File: src/rtl/full_err_mon_pkg.sv
// full_err_mon_pkg: shared types and constants for the full_err error monitor
package full_err_mon_pkg;
  localparam int ERR_STAT_CNT_W = 16;
  typedef struct packed {
    logic [23:0] man;
    logic [7:0]  exp;
  } float_24_8;
  typedef struct packed {
    logic [ERR_STAT_CNT_W-1:0] count;
    logic [7:0]                max_exp;
    logic [ERR_STAT_CNT_W-1:0] over;
  } err_stat_t;
endpackage

File: src/rtl/full_err_mon_skid.sv
// full_err_mon_skid: 2-entry valid/ready FIFO with a registered input ready
module full_err_mon_skid #(
  parameter int W = 33
) (
  input  logic         clk,
  input  logic         reset,
  input  logic [W-1:0] in_data,
  input  logic         in_vld,
  output logic         in_rdy,
  output logic [W-1:0] out_data,
  output logic         out_vld,
  input  logic         out_rdy
);
  logic [W-1:0] mem [2];
  logic wr_ptr, rd_ptr, push, pop;
  logic [1:0] used, used_nxt;
  // handshakes, occupancy update and zero-gated head entry
  always_comb begin
    out_vld = used != 2'd0;
    push = in_vld && in_rdy;
    pop = out_vld && out_rdy;
    used_nxt = used + {1'b0, push} - {1'b0, pop};
    out_data = out_vld ? mem[rd_ptr] : '0;
  end
  // storage needs no reset: stale entries are never visible past the gate
  always_ff @(posedge clk)
    if (push) mem[wr_ptr] <= in_data;
  // pointers, occupancy and ready held low through reset
  always_ff @(posedge clk or posedge reset)
    if (reset) begin
      wr_ptr <= 1'b0;
      rd_ptr <= 1'b0;
      used <= 2'd0;
      in_rdy <= 1'b0;
    end else begin
      wr_ptr <= wr_ptr ^ push;
      rd_ptr <= rd_ptr ^ pop;
      used <= used_nxt;
      in_rdy <= used_nxt != 2'd2;
    end
endmodule

File: src/rtl/full_err_mon.sv
// full_err_mon: forwards stage_1_error through a skid buffer and reports per-frame error statistics
module full_err_mon import full_err_mon_pkg::*; #(
  parameter int CNT_W = ERR_STAT_CNT_W
) (
  input  logic             clk,
  input  logic             reset,
  input  float_24_8        stage_1_error,
  input  logic             stage_1_error_fst,
  input  logic             stage_1_error_vld,
  output logic             stage_1_error_rdy,
  input  logic [7:0]       thresh_exp,
  output float_24_8        stage_1_delta,
  output logic             stage_1_delta_fst,
  output logic             stage_1_delta_vld,
  input  logic             stage_1_delta_rdy,
  output logic [CNT_W-1:0] stat_count,
  output logic [7:0]       stat_max_exp,
  output logic [CNT_W-1:0] stat_over,
  output logic             stat_vld,
  input  logic             stat_rdy,
  output logic             stat_ovf
);
  typedef enum logic {IDLE, FRAME} state_t;
  state_t state, state_nxt;
  logic [CNT_W-1:0] cnt, cnt_nxt, over, over_nxt;
  logic [7:0] max_exp, max_nxt;
  logic [32:0] skid_out;
  logic accept, nz, hot, open, close, load;
  full_err_mon_skid #(.W(33)) u_skid (
    .clk      (clk),
    .reset    (reset),
    .in_data  ({stage_1_error_fst, stage_1_error}),
    .in_vld   (stage_1_error_vld),
    .in_rdy   (stage_1_error_rdy),
    .out_data (skid_out),
    .out_vld  (stage_1_delta_vld),
    .out_rdy  (stage_1_delta_rdy)
  );
  assign {stage_1_delta_fst, stage_1_delta} = skid_out;
  // beat classification, frame open/close and saturating accumulator next values
  always_comb begin
    accept = stage_1_error_vld && stage_1_error_rdy;
    nz = |stage_1_error.man;
    hot = nz && (stage_1_error.exp > thresh_exp);
    open = accept && stage_1_error_fst;
    close = open && state == FRAME;
    load = close && (!stat_vld || stat_rdy);
    state_nxt = open ? FRAME : state;
    cnt_nxt = open ? CNT_W'(1) : (&cnt ? cnt : cnt + 1'b1);
    max_nxt = open ? (nz ? stage_1_error.exp : 8'd0)
                   : (nz && stage_1_error.exp > max_exp ? stage_1_error.exp : max_exp);
    over_nxt = open ? CNT_W'(hot) : (hot && !(&over) ? over + 1'b1 : over);
  end
  // frame state and accumulators; beats outside a frame are not counted
  always_ff @(posedge clk or posedge reset)
    if (reset) begin
      state <= IDLE;
      cnt <= '0;
      max_exp <= 8'd0;
      over <= '0;
    end else begin
      state <= state_nxt;
      if (open || (accept && state == FRAME)) begin
        cnt <= cnt_nxt;
        max_exp <= max_nxt;
        over <= over_nxt;
      end
    end
  // summary register: a close while a summary is still pending is dropped and flagged
  always_ff @(posedge clk or posedge reset)
    if (reset) begin
      stat_count <= '0;
      stat_max_exp <= 8'd0;
      stat_over <= '0;
      stat_vld <= 1'b0;
      stat_ovf <= 1'b0;
    end else begin
      if (load) begin
        stat_count <= cnt;
        stat_max_exp <= max_exp;
        stat_over <= over;
        stat_vld <= 1'b1;
      end else if (stat_rdy) begin
        stat_vld <= 1'b0;
      end
      if (close && !load) stat_ovf <= 1'b1;
    end
endmodule

File: config.mk
export PLATFORM = ihp-sg13g2
export DESIGN_NAME = full_err_mon
export DESIGN_NICKNAME = d
export VERILOG_FILES = /design/src/rtl/full_err_mon_pkg.sv /design/src/rtl/full_err_mon_skid.sv /design/src/rtl/full_err_mon.sv
export SDC_FILE = /design/constraint.sdc
export NUM_CORES = 1
export LEC_CHECK = 0
export ABC_AREA = 1
export BUFFER_PORTS_ARGS = -buffer_cell sg13g2_buf_2
export CAP_MARGIN = 20
export CORE_ASPECT_RATIO = 1.25
export CORE_UTILIZATION = 57
export DETAILED_ROUTE_END_ITERATION = 8
export HOLD_SLACK_MARGIN = 0.02
export MAX_ROUTING_LAYER = Metal4
export PLACE_DENSITY = 0.82
export SYNTH_ARGS = -nofsm -noshare
export SYNTH_HDL_FRONTEND = slang
export SYNTH_SLANG_ARGS = --single-unit
File: constraint.sdc
create_clock -name clk -period 2.25 [get_ports clk]
set_clock_uncertainty 0.05 [all_clocks]
set_input_delay 0.225 -clock clk [delete_from_list [all_inputs] [get_ports clk]]
set_output_delay 0.225 -clock clk [all_outputs]
set_load 0.1 [all_outputs]
==> impl_metrics.csv, run 1 <==
group,metric,value,unit
route,drt.antenna.violating_nets,0,
clock_tree,cts_root_buf,"buf_8",
floorplan,dieArea,35600,um^2
finish,num_antenna_cells,0,
floorplan,io_pins,123,
sta,timing.final.hold_violations,0,
route,routed_wirelength,26.7,mm
finish,fin_area,17200,um^2
critical_path,crit_slowest_cell,"dfrbpq_1",
hold_path,hp-class,"primary input to flop",
sta,final.setup.worst_slack,164,ps
power,ir_worst_vdd,15.9,mV
critical_path,path_cells,"nand2_2, nor3_2, nand4_1, nor3_2, nand4_1, buf_2, nor3_2, nand3_1, buf_1, buf_1, nand2_1, nand2_1, a21oi_1",
critical_path,path_delay_family,"simple AND/OR/NAND/NOR gates",
yosys,syn_inst,861,
placed_design,placed_area,15300,um^2
outcome,status,"complete, but fails checks",
critical_path,r2r_slack,160,ps
sta,slew_headroom,0.901,
route,wl_metal4,839,um
finish,area_delta_synth_final,28.2,%
route,drc,0,
placed_design,dp_cells,1090,
finish,final_cell_count_no_fill,1172,
clock_tree,clock_sinks,154,
yosys,synth_area,13400,um^2
placed_design,io_buffers,122,
floorplan,fp.dieH,207,um
finish,drive_above_1_share,0.179,
clock_tree,cts-htree-levels,5,
placed_design,hpwl,19.8,mm
placed_design,dp_slack,142,ps
sta,drv_fanout,1,
finish,fin_nets,1214,
critical_path,cp_common_cell,"nor3_2",
sta,period_minus_slack,2090,ps
flow_run,drv_cap,0,
yosys,syn_avg_cell_area,15.6,um^2
critical_path,critPathMaxFanout,8,
yosys,yosysWarnings,1,
sta,finalSetupViolCount,0,
global_route,grt_max_degree,17,
floorplan,n_tap_cell,0,
clock_tree,clkLatencyLatePin,360,ps
sta,tightest_slew,249,ps
clock_tree,cts_buffers,49,
critical_path,start_kind,"flop",
route,drt-initial-drc-count,349,
route,first_pass_iters,5,
route,via_per_inst,5.64,
global_route,grt_pass1_wl,42.2,mm
floorplan,die_w,172,um
yosys,ys_ff_latch,154,
power,p_per_area,723,nW/um^2
floorplan,start_util,0.577,
finish,final.fill_count,1028,
route,wl_metal2,14.9,mm
global_route,track_usage,0.139,
critical_path,cp.arrival,2260,ps
critical_path,critPathMaxStageDelay,230,ps
placed_design,routabilityCongestion,0.664,
power,p_leak,0.506,uW
critical_path,end_kind,"flop",
sta,drv_slew,0,
clock_tree,clk_pin_slew,20,ps
sta,period_share,0.927,
global_route,grt_pass1_vias,6717,
sta,fmax,0.479,GHz
floorplan,num_rows,45,
yosys,synth_cell_type_count,25,
floorplan,coreArea,23300,um^2
critical_path,cp_num_buf_inv,3,
route,top_layer_used,"Metal4",
clock_tree,clk_path_buf_depth,3,
outcome,violations,"fanout limit",
clock_tree,cts_tree,"done",
route,wire_per_inst,22.8,um
critical_path,critPathRequiredTime,2430,ps
yosys,synth-seq-area-share,0.562,
clock_tree,post_cts_resized,0,
finish,multi_input_area,4820,um^2
critical_path,crit_type,"flop to flop",
route,vias,6612,
global_route,antenna_found_initial,0,
finish,register_area,7540,um^2
global_route,overflow,0,
route,metal3WireLength,11.0,mm
==> cells in the mapped netlist <==
master,number,area (um^2)
a22oi_1,9,97.6
nor3_1,16,145
nor2_1,35,254
nor3_2,4,65.3
nand2_2,27,294
inv_1,119,648
nand2_1,170,1230
a21oi_1,43,390
nand4_1,12,131
tiehi,1,7.26
nand2b_1,6,54.4
xnor2_1,9,131
nor4_2,1,21.8
buf_1,41,298
o21ai_1,141,1280
nor2_2,2,21.8
nor2b_1,5,45.4
dfrbpq_1,154,7540
xor2_1,3,43.5
nand3_1,42,381
mux2_1,8,145
and3_1,1,12.7
buf_4,2,29.0
nor4_1,7,76.2
buf_8,3,70.8
==> layout by cell type, fill, tap and decap left out, types with 24 or more instances in the layout <==
master	count
nand2_1	170
dfrbpq_1	154
o21ai_1	141
buf_2	126
inv_1	125
buf_1	86
tiehi	66
a21oi_1	43
nand3_1	42
nor2_1	35
buf_8	33
nand2_2	27
dlygate4sd3_1	24
==> state kept, by name (all words and copies together) (netlist names) <==
register / count
u_skid.mem: 66
u_skid.rd_ptr: 1
stat_over: 16
over: 16
stat_ovf: 1
stat_max_exp: 8
max_exp: 8
state: 1
stat_count: 16
u_skid.used: 2
u_skid.wr_ptr: 1
u_skid.in_rdy: 1
cnt: 16
stat_vld: 1
==> cell type report <==
type,instances,share of cell area
clock inverter,6,0.00190
inverter,119,0.0377
multi-input combinational,541,0.280
timing repair buffer,237,0.126
clock buffer,49,0.0874
tie,66,0.0278
sequential,154,0.439
==> stage by stage <==
step	utilization	setup TNS, ps	hold WS, ps	power (uW)
after floorplan	-	0	212	8420
after global placement	0.655	0	223	9300
after CTS	0.738	0	21.3	12500
final	0.739	0	45.8	12400
after global routing	0.739	-7.52	38.5	12900
after detailed placement	0.655	0	230	9370
==> where the power goes <==
part | total, uW | switching (uW) | internal (uW)
combinational | 4220 | 3280 | 934
sequential | 5200 | 306 | 4890
clock | 3030 | 920 | 2110
total | 12400 | 4510 | 7930
==> tightest hold or removal path, delay by kind of cell <==
kind	cells	cell delay, ps
AOI/OAI and AO/OA	1	70
buffers and inverters	2	120
==> routing by layer <==
layer	vias to the layer above	global-route usage
Metal1	3479	-
Metal2	2985	0.263
Metal3	148	0.150
Metal4	0	0.00276
Metal5	-	-
==> cells by family after synthesis <==
| logic type | Yosys count | share of synthesized area |
|---|---|---|
| AND/OR/NAND/NOR | 328 | 0.204 |
| AO/OA/AOI/OAI | 193 | 0.132 |
| buffers and inverters | 165 | 0.0779 |
| flip-flops | 154 | 0.562 |
| XOR/XNOR | 12 | 0.0130 |
| multiplexers | 8 | 0.0108 |
| other | 1 | 0.000541 |
==> repair_timing <==
item | 4_1_cts | 5_1_grt
setup buffers | 0 | 3
endpoints found under the setup margin | 0 | 10
endpoints found under the hold margin | 39 | 1
hold buffers | 23 | 1
==> final timing paths <==
path                                          end  cells past startpoint               from
worst max-delay path                      over[6]                     13            over[0]
worst min-delay path            u_skid.mem[1][14]                      3  stage_1_error[14]
worst max register to register            over[6]                     13            over[0]
worst min register to register           stat_ovf                      1           stat_ovf
max in group asynchronous           stat_over[11]                      4              reset
min in group asynchronous           stat_count[6]                      2              reset
(Power assumes the default switching activity.)
==> inputs of run 2 (changes only) <==
==> constraint.sdc (replaced) <==
create_clock -name clk -period 2.25 [get_ports clk]
set_clock_uncertainty 0.05 [all_clocks]
set_input_delay 0.45 -clock clk [delete_from_list [all_inputs] [get_ports clk]]
set_output_delay 0.45 -clock clk [all_outputs]
set_load 0.1 [all_outputs]
==> impl_metrics.csv, run 2 (synthesis results as in run 1) <==
group,metric,value,unit
critical_path,cp.arrival,1540,ps
finish,final_common_cell,"nand2_1",
floorplan,fp.dieH,207,um
critical_path,crit_type,"flop to output port",
floorplan,num_rows,45,
route,drc,0,
outcome,status,"complete, but fails checks",
finish,fin_area,16800,um^2
global_route,antenna_found_initial,0,
clock_tree,post_cts_resized,0,
finish,mostFrequentLayoutCells,"nand2_1, dfrbpq_1, o21ai_1, inv_1, buf_2",
finish,num_antenna_cells,0,
global_route,grt_max_degree,17,
power,p_per_area,737,nW/um^2
hold_path,hp-class,"flop to flop",
sta,fmax,0.491,GHz
sta,drv_fanout,1,
clock_tree,clk_pin_slew,20,ps
finish,area_delta_synth_final,25.4,%
critical_path,start_kind,"flop",
outcome,violations,"fanout limit",
clock_tree,cts_hold_buf,0,
finish,largest_register_ffs,66,
sta,slew_headroom,0.894,
clock_tree,cts_buffers,49,
sta,finalSetupViolCount,0,
flow_run,drv_cap,0,
critical_path,path_cells,"nor2_1, inv_1, buf_1, buf_1, o21ai_1, a21oi_1, buf_2",
global_route,track_usage,0.139,
clock_tree,clock_sinks,154,
critical_path,cp_common_cell,"buf_1",
finish,drive_above_1_share,0.182,
sta,timing.final.hold_violations,0,
floorplan,n_tap_cell,0,
floorplan,dieArea,35600,um^2
route,metal3WireLength,11.0,mm
finish,fin_nets,1192,
sta,drv_slew,0,
placed_design,routabilityCongestion,0.652,
global_route,grt_pass1_wl,41.6,mm
sta,timing.setup.tns,0,ps
sta,period_share,0.905,
floorplan,die_w,172,um
critical_path,end_kind,"output port",
power,p_leak,0.515,uW
sta,tightest_slew,267,ps
finish,final.fill_count,1065,
clock_tree,cts-htree-levels,5,
floorplan,start_util,0.577,
critical_path,critPathMaxFanout,8,
route,wl_metal4,973,um
route,wire_per_inst,23.0,um
route,routed_wirelength,26.5,mm
route,vias,6476,
critical_path,critPathMaxStageDelay,230,ps
floorplan,io_pins,123,
clock_tree,clkLatencyLatePin,360,ps
placed_design,hpwl,20.2,mm
sta,period_minus_slack,2040,ps
finish,top_register,"u_skid.mem",
finish,register_area,7540,um^2
route,wl_metal2,14.5,mm
placed_design,placed_area,15300,um^2
placed_design,io_buffers,122,
power,ir_worst_vdd,14.1,mV
critical_path,critPathRequiredTime,1750,ps
route,via_per_inst,5.63,
finish,multi_input_area,4820,um^2
critical_path,crit_slowest_cell,"buf_1",
route,first_pass_iters,4,
floorplan,coreArea,23300,um^2
clock_tree,cts_tree,"done",
clock_tree,clk_path_buf_depth,3,
global_route,overflow,0,
global_route,grt_pass1_vias,6574,
route,drt.antenna.violating_nets,0,
clock_tree,cts_root_buf,"buf_8",
sta,rsz0062_at_grt,"false",
route,drt-initial-drc-count,434,
==> run 2: through the flow <==
| step | total power, uW | instances | worst slack [ps] | hold slack [ps] | utilization |
|---|---|---|---|---|---|
| after floorplan | 8420 | 926 | 20.7 | 212 | - |
| after global placement | 9290 | 1093 | 301 | 222 | 0.656 |
| after detailed placement | 9370 | 1093 | 194 | 230 | 0.656 |
| after CTS | 12400 | 1148 | 175 | 211 | 0.722 |
| after global routing | 12900 | 1150 | 52.7 | 212 | 0.723 |
| final | 12400 | 1150 | 213 | 236 | 0.723 |
==> run 2: repair_timing <==
action	in CTS	in global routing
endpoints found under the setup margin	0	8
endpoints found under the hold margin	0	0
setup buffers	0	2
==> run 2: worst paths after layout <==
kind                                 from               end  slack [ps]  cells after the start
max in group asynchronous           reset   stat_max_exp[7]        1290                      4
min in group asynchronous           reset     stat_count[5]         530                      3
hold reg to reg             stat_over[14]     stat_over[14]         240                      2
setup reg to reg                   cnt[1]            cnt[7]         240                     14
setup / recovery           u_skid.used[0]  stage_1_delta[8]         210                      7
hold / removal              stat_over[14]     stat_over[14]         240                      2
==> run 2: cell type report <==
cell class	instances	share of cell area
timing repair buffer	215	0.107
clock inverter	6	0.00194
sequential	154	0.448
multi-input combinational	541	0.287
tie	66	0.0285
clock buffer	49	0.0894
inverter	119	0.0385
==> run 2: routing by layer <==
layer / GRT usage / part of all wire / vias up
Metal1: - / - / 3438
Metal2: 0.262 / 0.55 / 2883
Metal3: 0.148 / 0.42 / 155
Metal4: 0.00402 / 0.037 / 0
Metal5: - / 0 / -
==> run 2: worst max-delay path, delay by kind of cell (launching register included) <==
kind                   cells  cell delay (ps)
AO/OA/AOI/OAI              2              160
buffers and inverters      4              780
flip-flops                 1              180
AND/OR/NAND/NOR            1               50
==> run 2: power breakdown <==
part	internal (uW)	total [uW]	switching [uW]
clock network	2110	3040	929
registers	4890	5200	316
logic	906	4150	3240
==> inputs of run 3 (changes only) <==
--- a/config.mk
+++ b/config.mk
@@ -13,7 +13,7 @@
 export DETAILED_ROUTE_END_ITERATION = 8
 export HOLD_SLACK_MARGIN = 0.02
 export MAX_ROUTING_LAYER = Metal4
-export PLACE_DENSITY = 0.82
+export PLACE_DENSITY_LB_ADDON = 0.15
 export SYNTH_ARGS = -nofsm -noshare
 export SYNTH_HDL_FRONTEND = slang
 export SYNTH_SLANG_ARGS = --single-unit
==> impl_metrics.csv, run 3 (synthesis results as in run 1) <==
group,metric,value,unit
clock_tree,clk_pin_slew,20,ps
critical_path,path_cells,"nor2_1, inv_1, buf_1, buf_1, o21ai_1, a21oi_1, buf_2",
critical_path,crit_slowest_cell,"buf_2",
clock_tree,post_cts_resized,0,
critical_path,cp_num_buf_inv,4,
power,power_frac_comb,0.335,
finish,mostFrequentLayoutCells,"nand2_1, dfrbpq_1, o21ai_1, inv_1, buf_2",
floorplan,num_rows,45,
power,p_int,7920,uW
hold_path,hp-start,"stat_ovf",
route,drt.antenna.violating_nets,0,
floorplan,die_w,172,um
critical_path,path_delay_family,"buffers and inverters",
sta,fmax,0.495,GHz
finish,fin_area,16900,um^2
clock_tree,cts_tree,"done",
floorplan,coreArea,23300,um^2
floorplan,io_pins,123,
outcome,status,"complete, but fails checks",
finish,fin_util,0.725,
critical_path,r2r_start,"cnt[1]",
clock_tree,clock_sinks,154,
floorplan,start_util,0.577,
route,drc,0,
power,p_per_area,732,nW/um^2
hold_path,hold_path_depth,1,
sta,slew_headroom,0.900,
finish,fin_nets,1199,
placed_design,io_buffers,122,
finish,drive_above_1_share,0.181,
power,p_leak,0.505,uW
sta,tightest_slew,250,ps
critical_path,end_kind,"output port",
finish,num_antenna_cells,0,
clock_tree,clk_path_buf_depth,3,
power,power.share.switching,0.359,
finish,final_common_cell,"nand2_1",
route,wire_per_inst,21.6,um
sta,period_minus_slack,2020,ps
sta,period_share,0.898,
floorplan,dieArea,35600,um^2
critical_path,critPathRequiredTime,1750,ps
route,first_pass_iters,4,
sta,drv_fanout,1,
clock_tree,cts_root_buf,"buf_8",
clock_tree,postCtsSetupBuffers,0,
critical_path,start_kind,"flop",
critical_path,critPathMaxFanout,8,
placed_design,placed_area,15300,um^2
critical_path,path_depth,7,
route,vias,6335,
sta,timing.final.hold_violations,0,
critical_path,critPathMaxStageDelay,230,ps
clock_tree,cts_buffers,49,
finish,largest_register_ffs,66,
outcome,violations,"fanout limit",
power,clkPwrFrac,0.245,
floorplan,fp.dieH,207,um
sta,drv_slew,0,
hold_path,min_to,"stat_ovf",
critical_path,crit_type,"flop to output port",
placed_design,routabilityCongestion,0.652,
power,ir_worst_vdd,9.23,mV
critical_path,cp_common_cell,"buf_1",
critical_path,rr_endpoint,"cnt[7]",
global_route,grt_max_degree,17,
global_route,grt_pass1_wl,40.1,mm
sta,timing.setup.tns,0,ps
route,drt-initial-drc-count,284,
power,seqPwrFrac,0.420,
clock_tree,cts_hold_buf,0,
route,routed_wirelength,25.0,mm
critical_path,cp.arrival,1520,ps
global_route,antenna_found_initial,0,
clock_tree,cts-htree-levels,5,
global_route,grt_pass1_vias,6546,
route,via_per_inst,5.48,
critical_path,r2r_slack,320,ps
critical_path,r2r_cells,13,
global_route,overflow,0,
clock_tree,clkLatencyLatePin,360,ps
finish,top_register,"u_skid.mem",
power,p_sw,4440,uW
hold_path,hp-class,"flop to flop",
finish,area_delta_synth_final,25.8,%
placed_design,hpwl,19.4,mm
sta,rsz0062_at_grt,"false",
global_route,track_usage,0.132,
floorplan,n_tap_cell,0,
sta,finalSetupViolCount,0,
flow_run,drv_cap,0,
## run 3: cell count changes in the layout (fill, tap and decap cells not counted)
cell / before / now
buf_1: 89 / 96
## run 3: power groups by stage
stage               Sequential [uW]  Clock [uW]  Combinational (uW)
finish                         5190        3030                4140
global route                   5260        3180                4430
CTS                            5200        3060                4170
detailed placement             5220           0                4140
global placement               5200           0                4110
floorplan                      5640           0                2790
## run 3: cell type report
cell class                      instances  area [um^2]
Clock inverter                          6         32.7
Inverter                              119          648
Clock buffer                           49         1500
Multi-Input combinational cell        541         4820
Sequential cell                       154         7540
Tie cell                               66          479
Timing Repair Buffer                  222         1850
Fill cell                            1097         6390
## run 3: worst max-delay path by stage
stage	from	endpoint	slack (ps)
floorplan	reset	cnt[0]	20
global placement	stage_1_error[0]	over[5]	330
detailed placement	stage_1_error[0]	over[5]	310
CTS	u_skid.used[0]	stage_1_delta[19]	190
global route	cnt[1]	cnt[7]	70
finish	u_skid.used[0]	stage_1_delta[19]	230
## run 3: through the flow
step / cells / hold WS, ps / setup slack [ps] / total power [uW]
2_1_floorplan: 926 / 212 / 20.7 / 8420
3_3_place_gp: 1101 / 223 / 325 / 9310
3_5_place_dp: 1102 / 227 / 312 / 9360
4_1_cts: 1157 / 215 / 192 / 12400
5_1_grt: 1157 / 214 / 65.3 / 12900
6_report: 1157 / 234 / 228 / 12400
## run 3: layer usage
layer,global-route usage,vias to the layer above,wire length (um)
Metal1,-,3446,-
Metal2,0.244,2804,13900
Metal3,0.148,85,10700
Metal4,0,0,378
Metal5,-,-,0
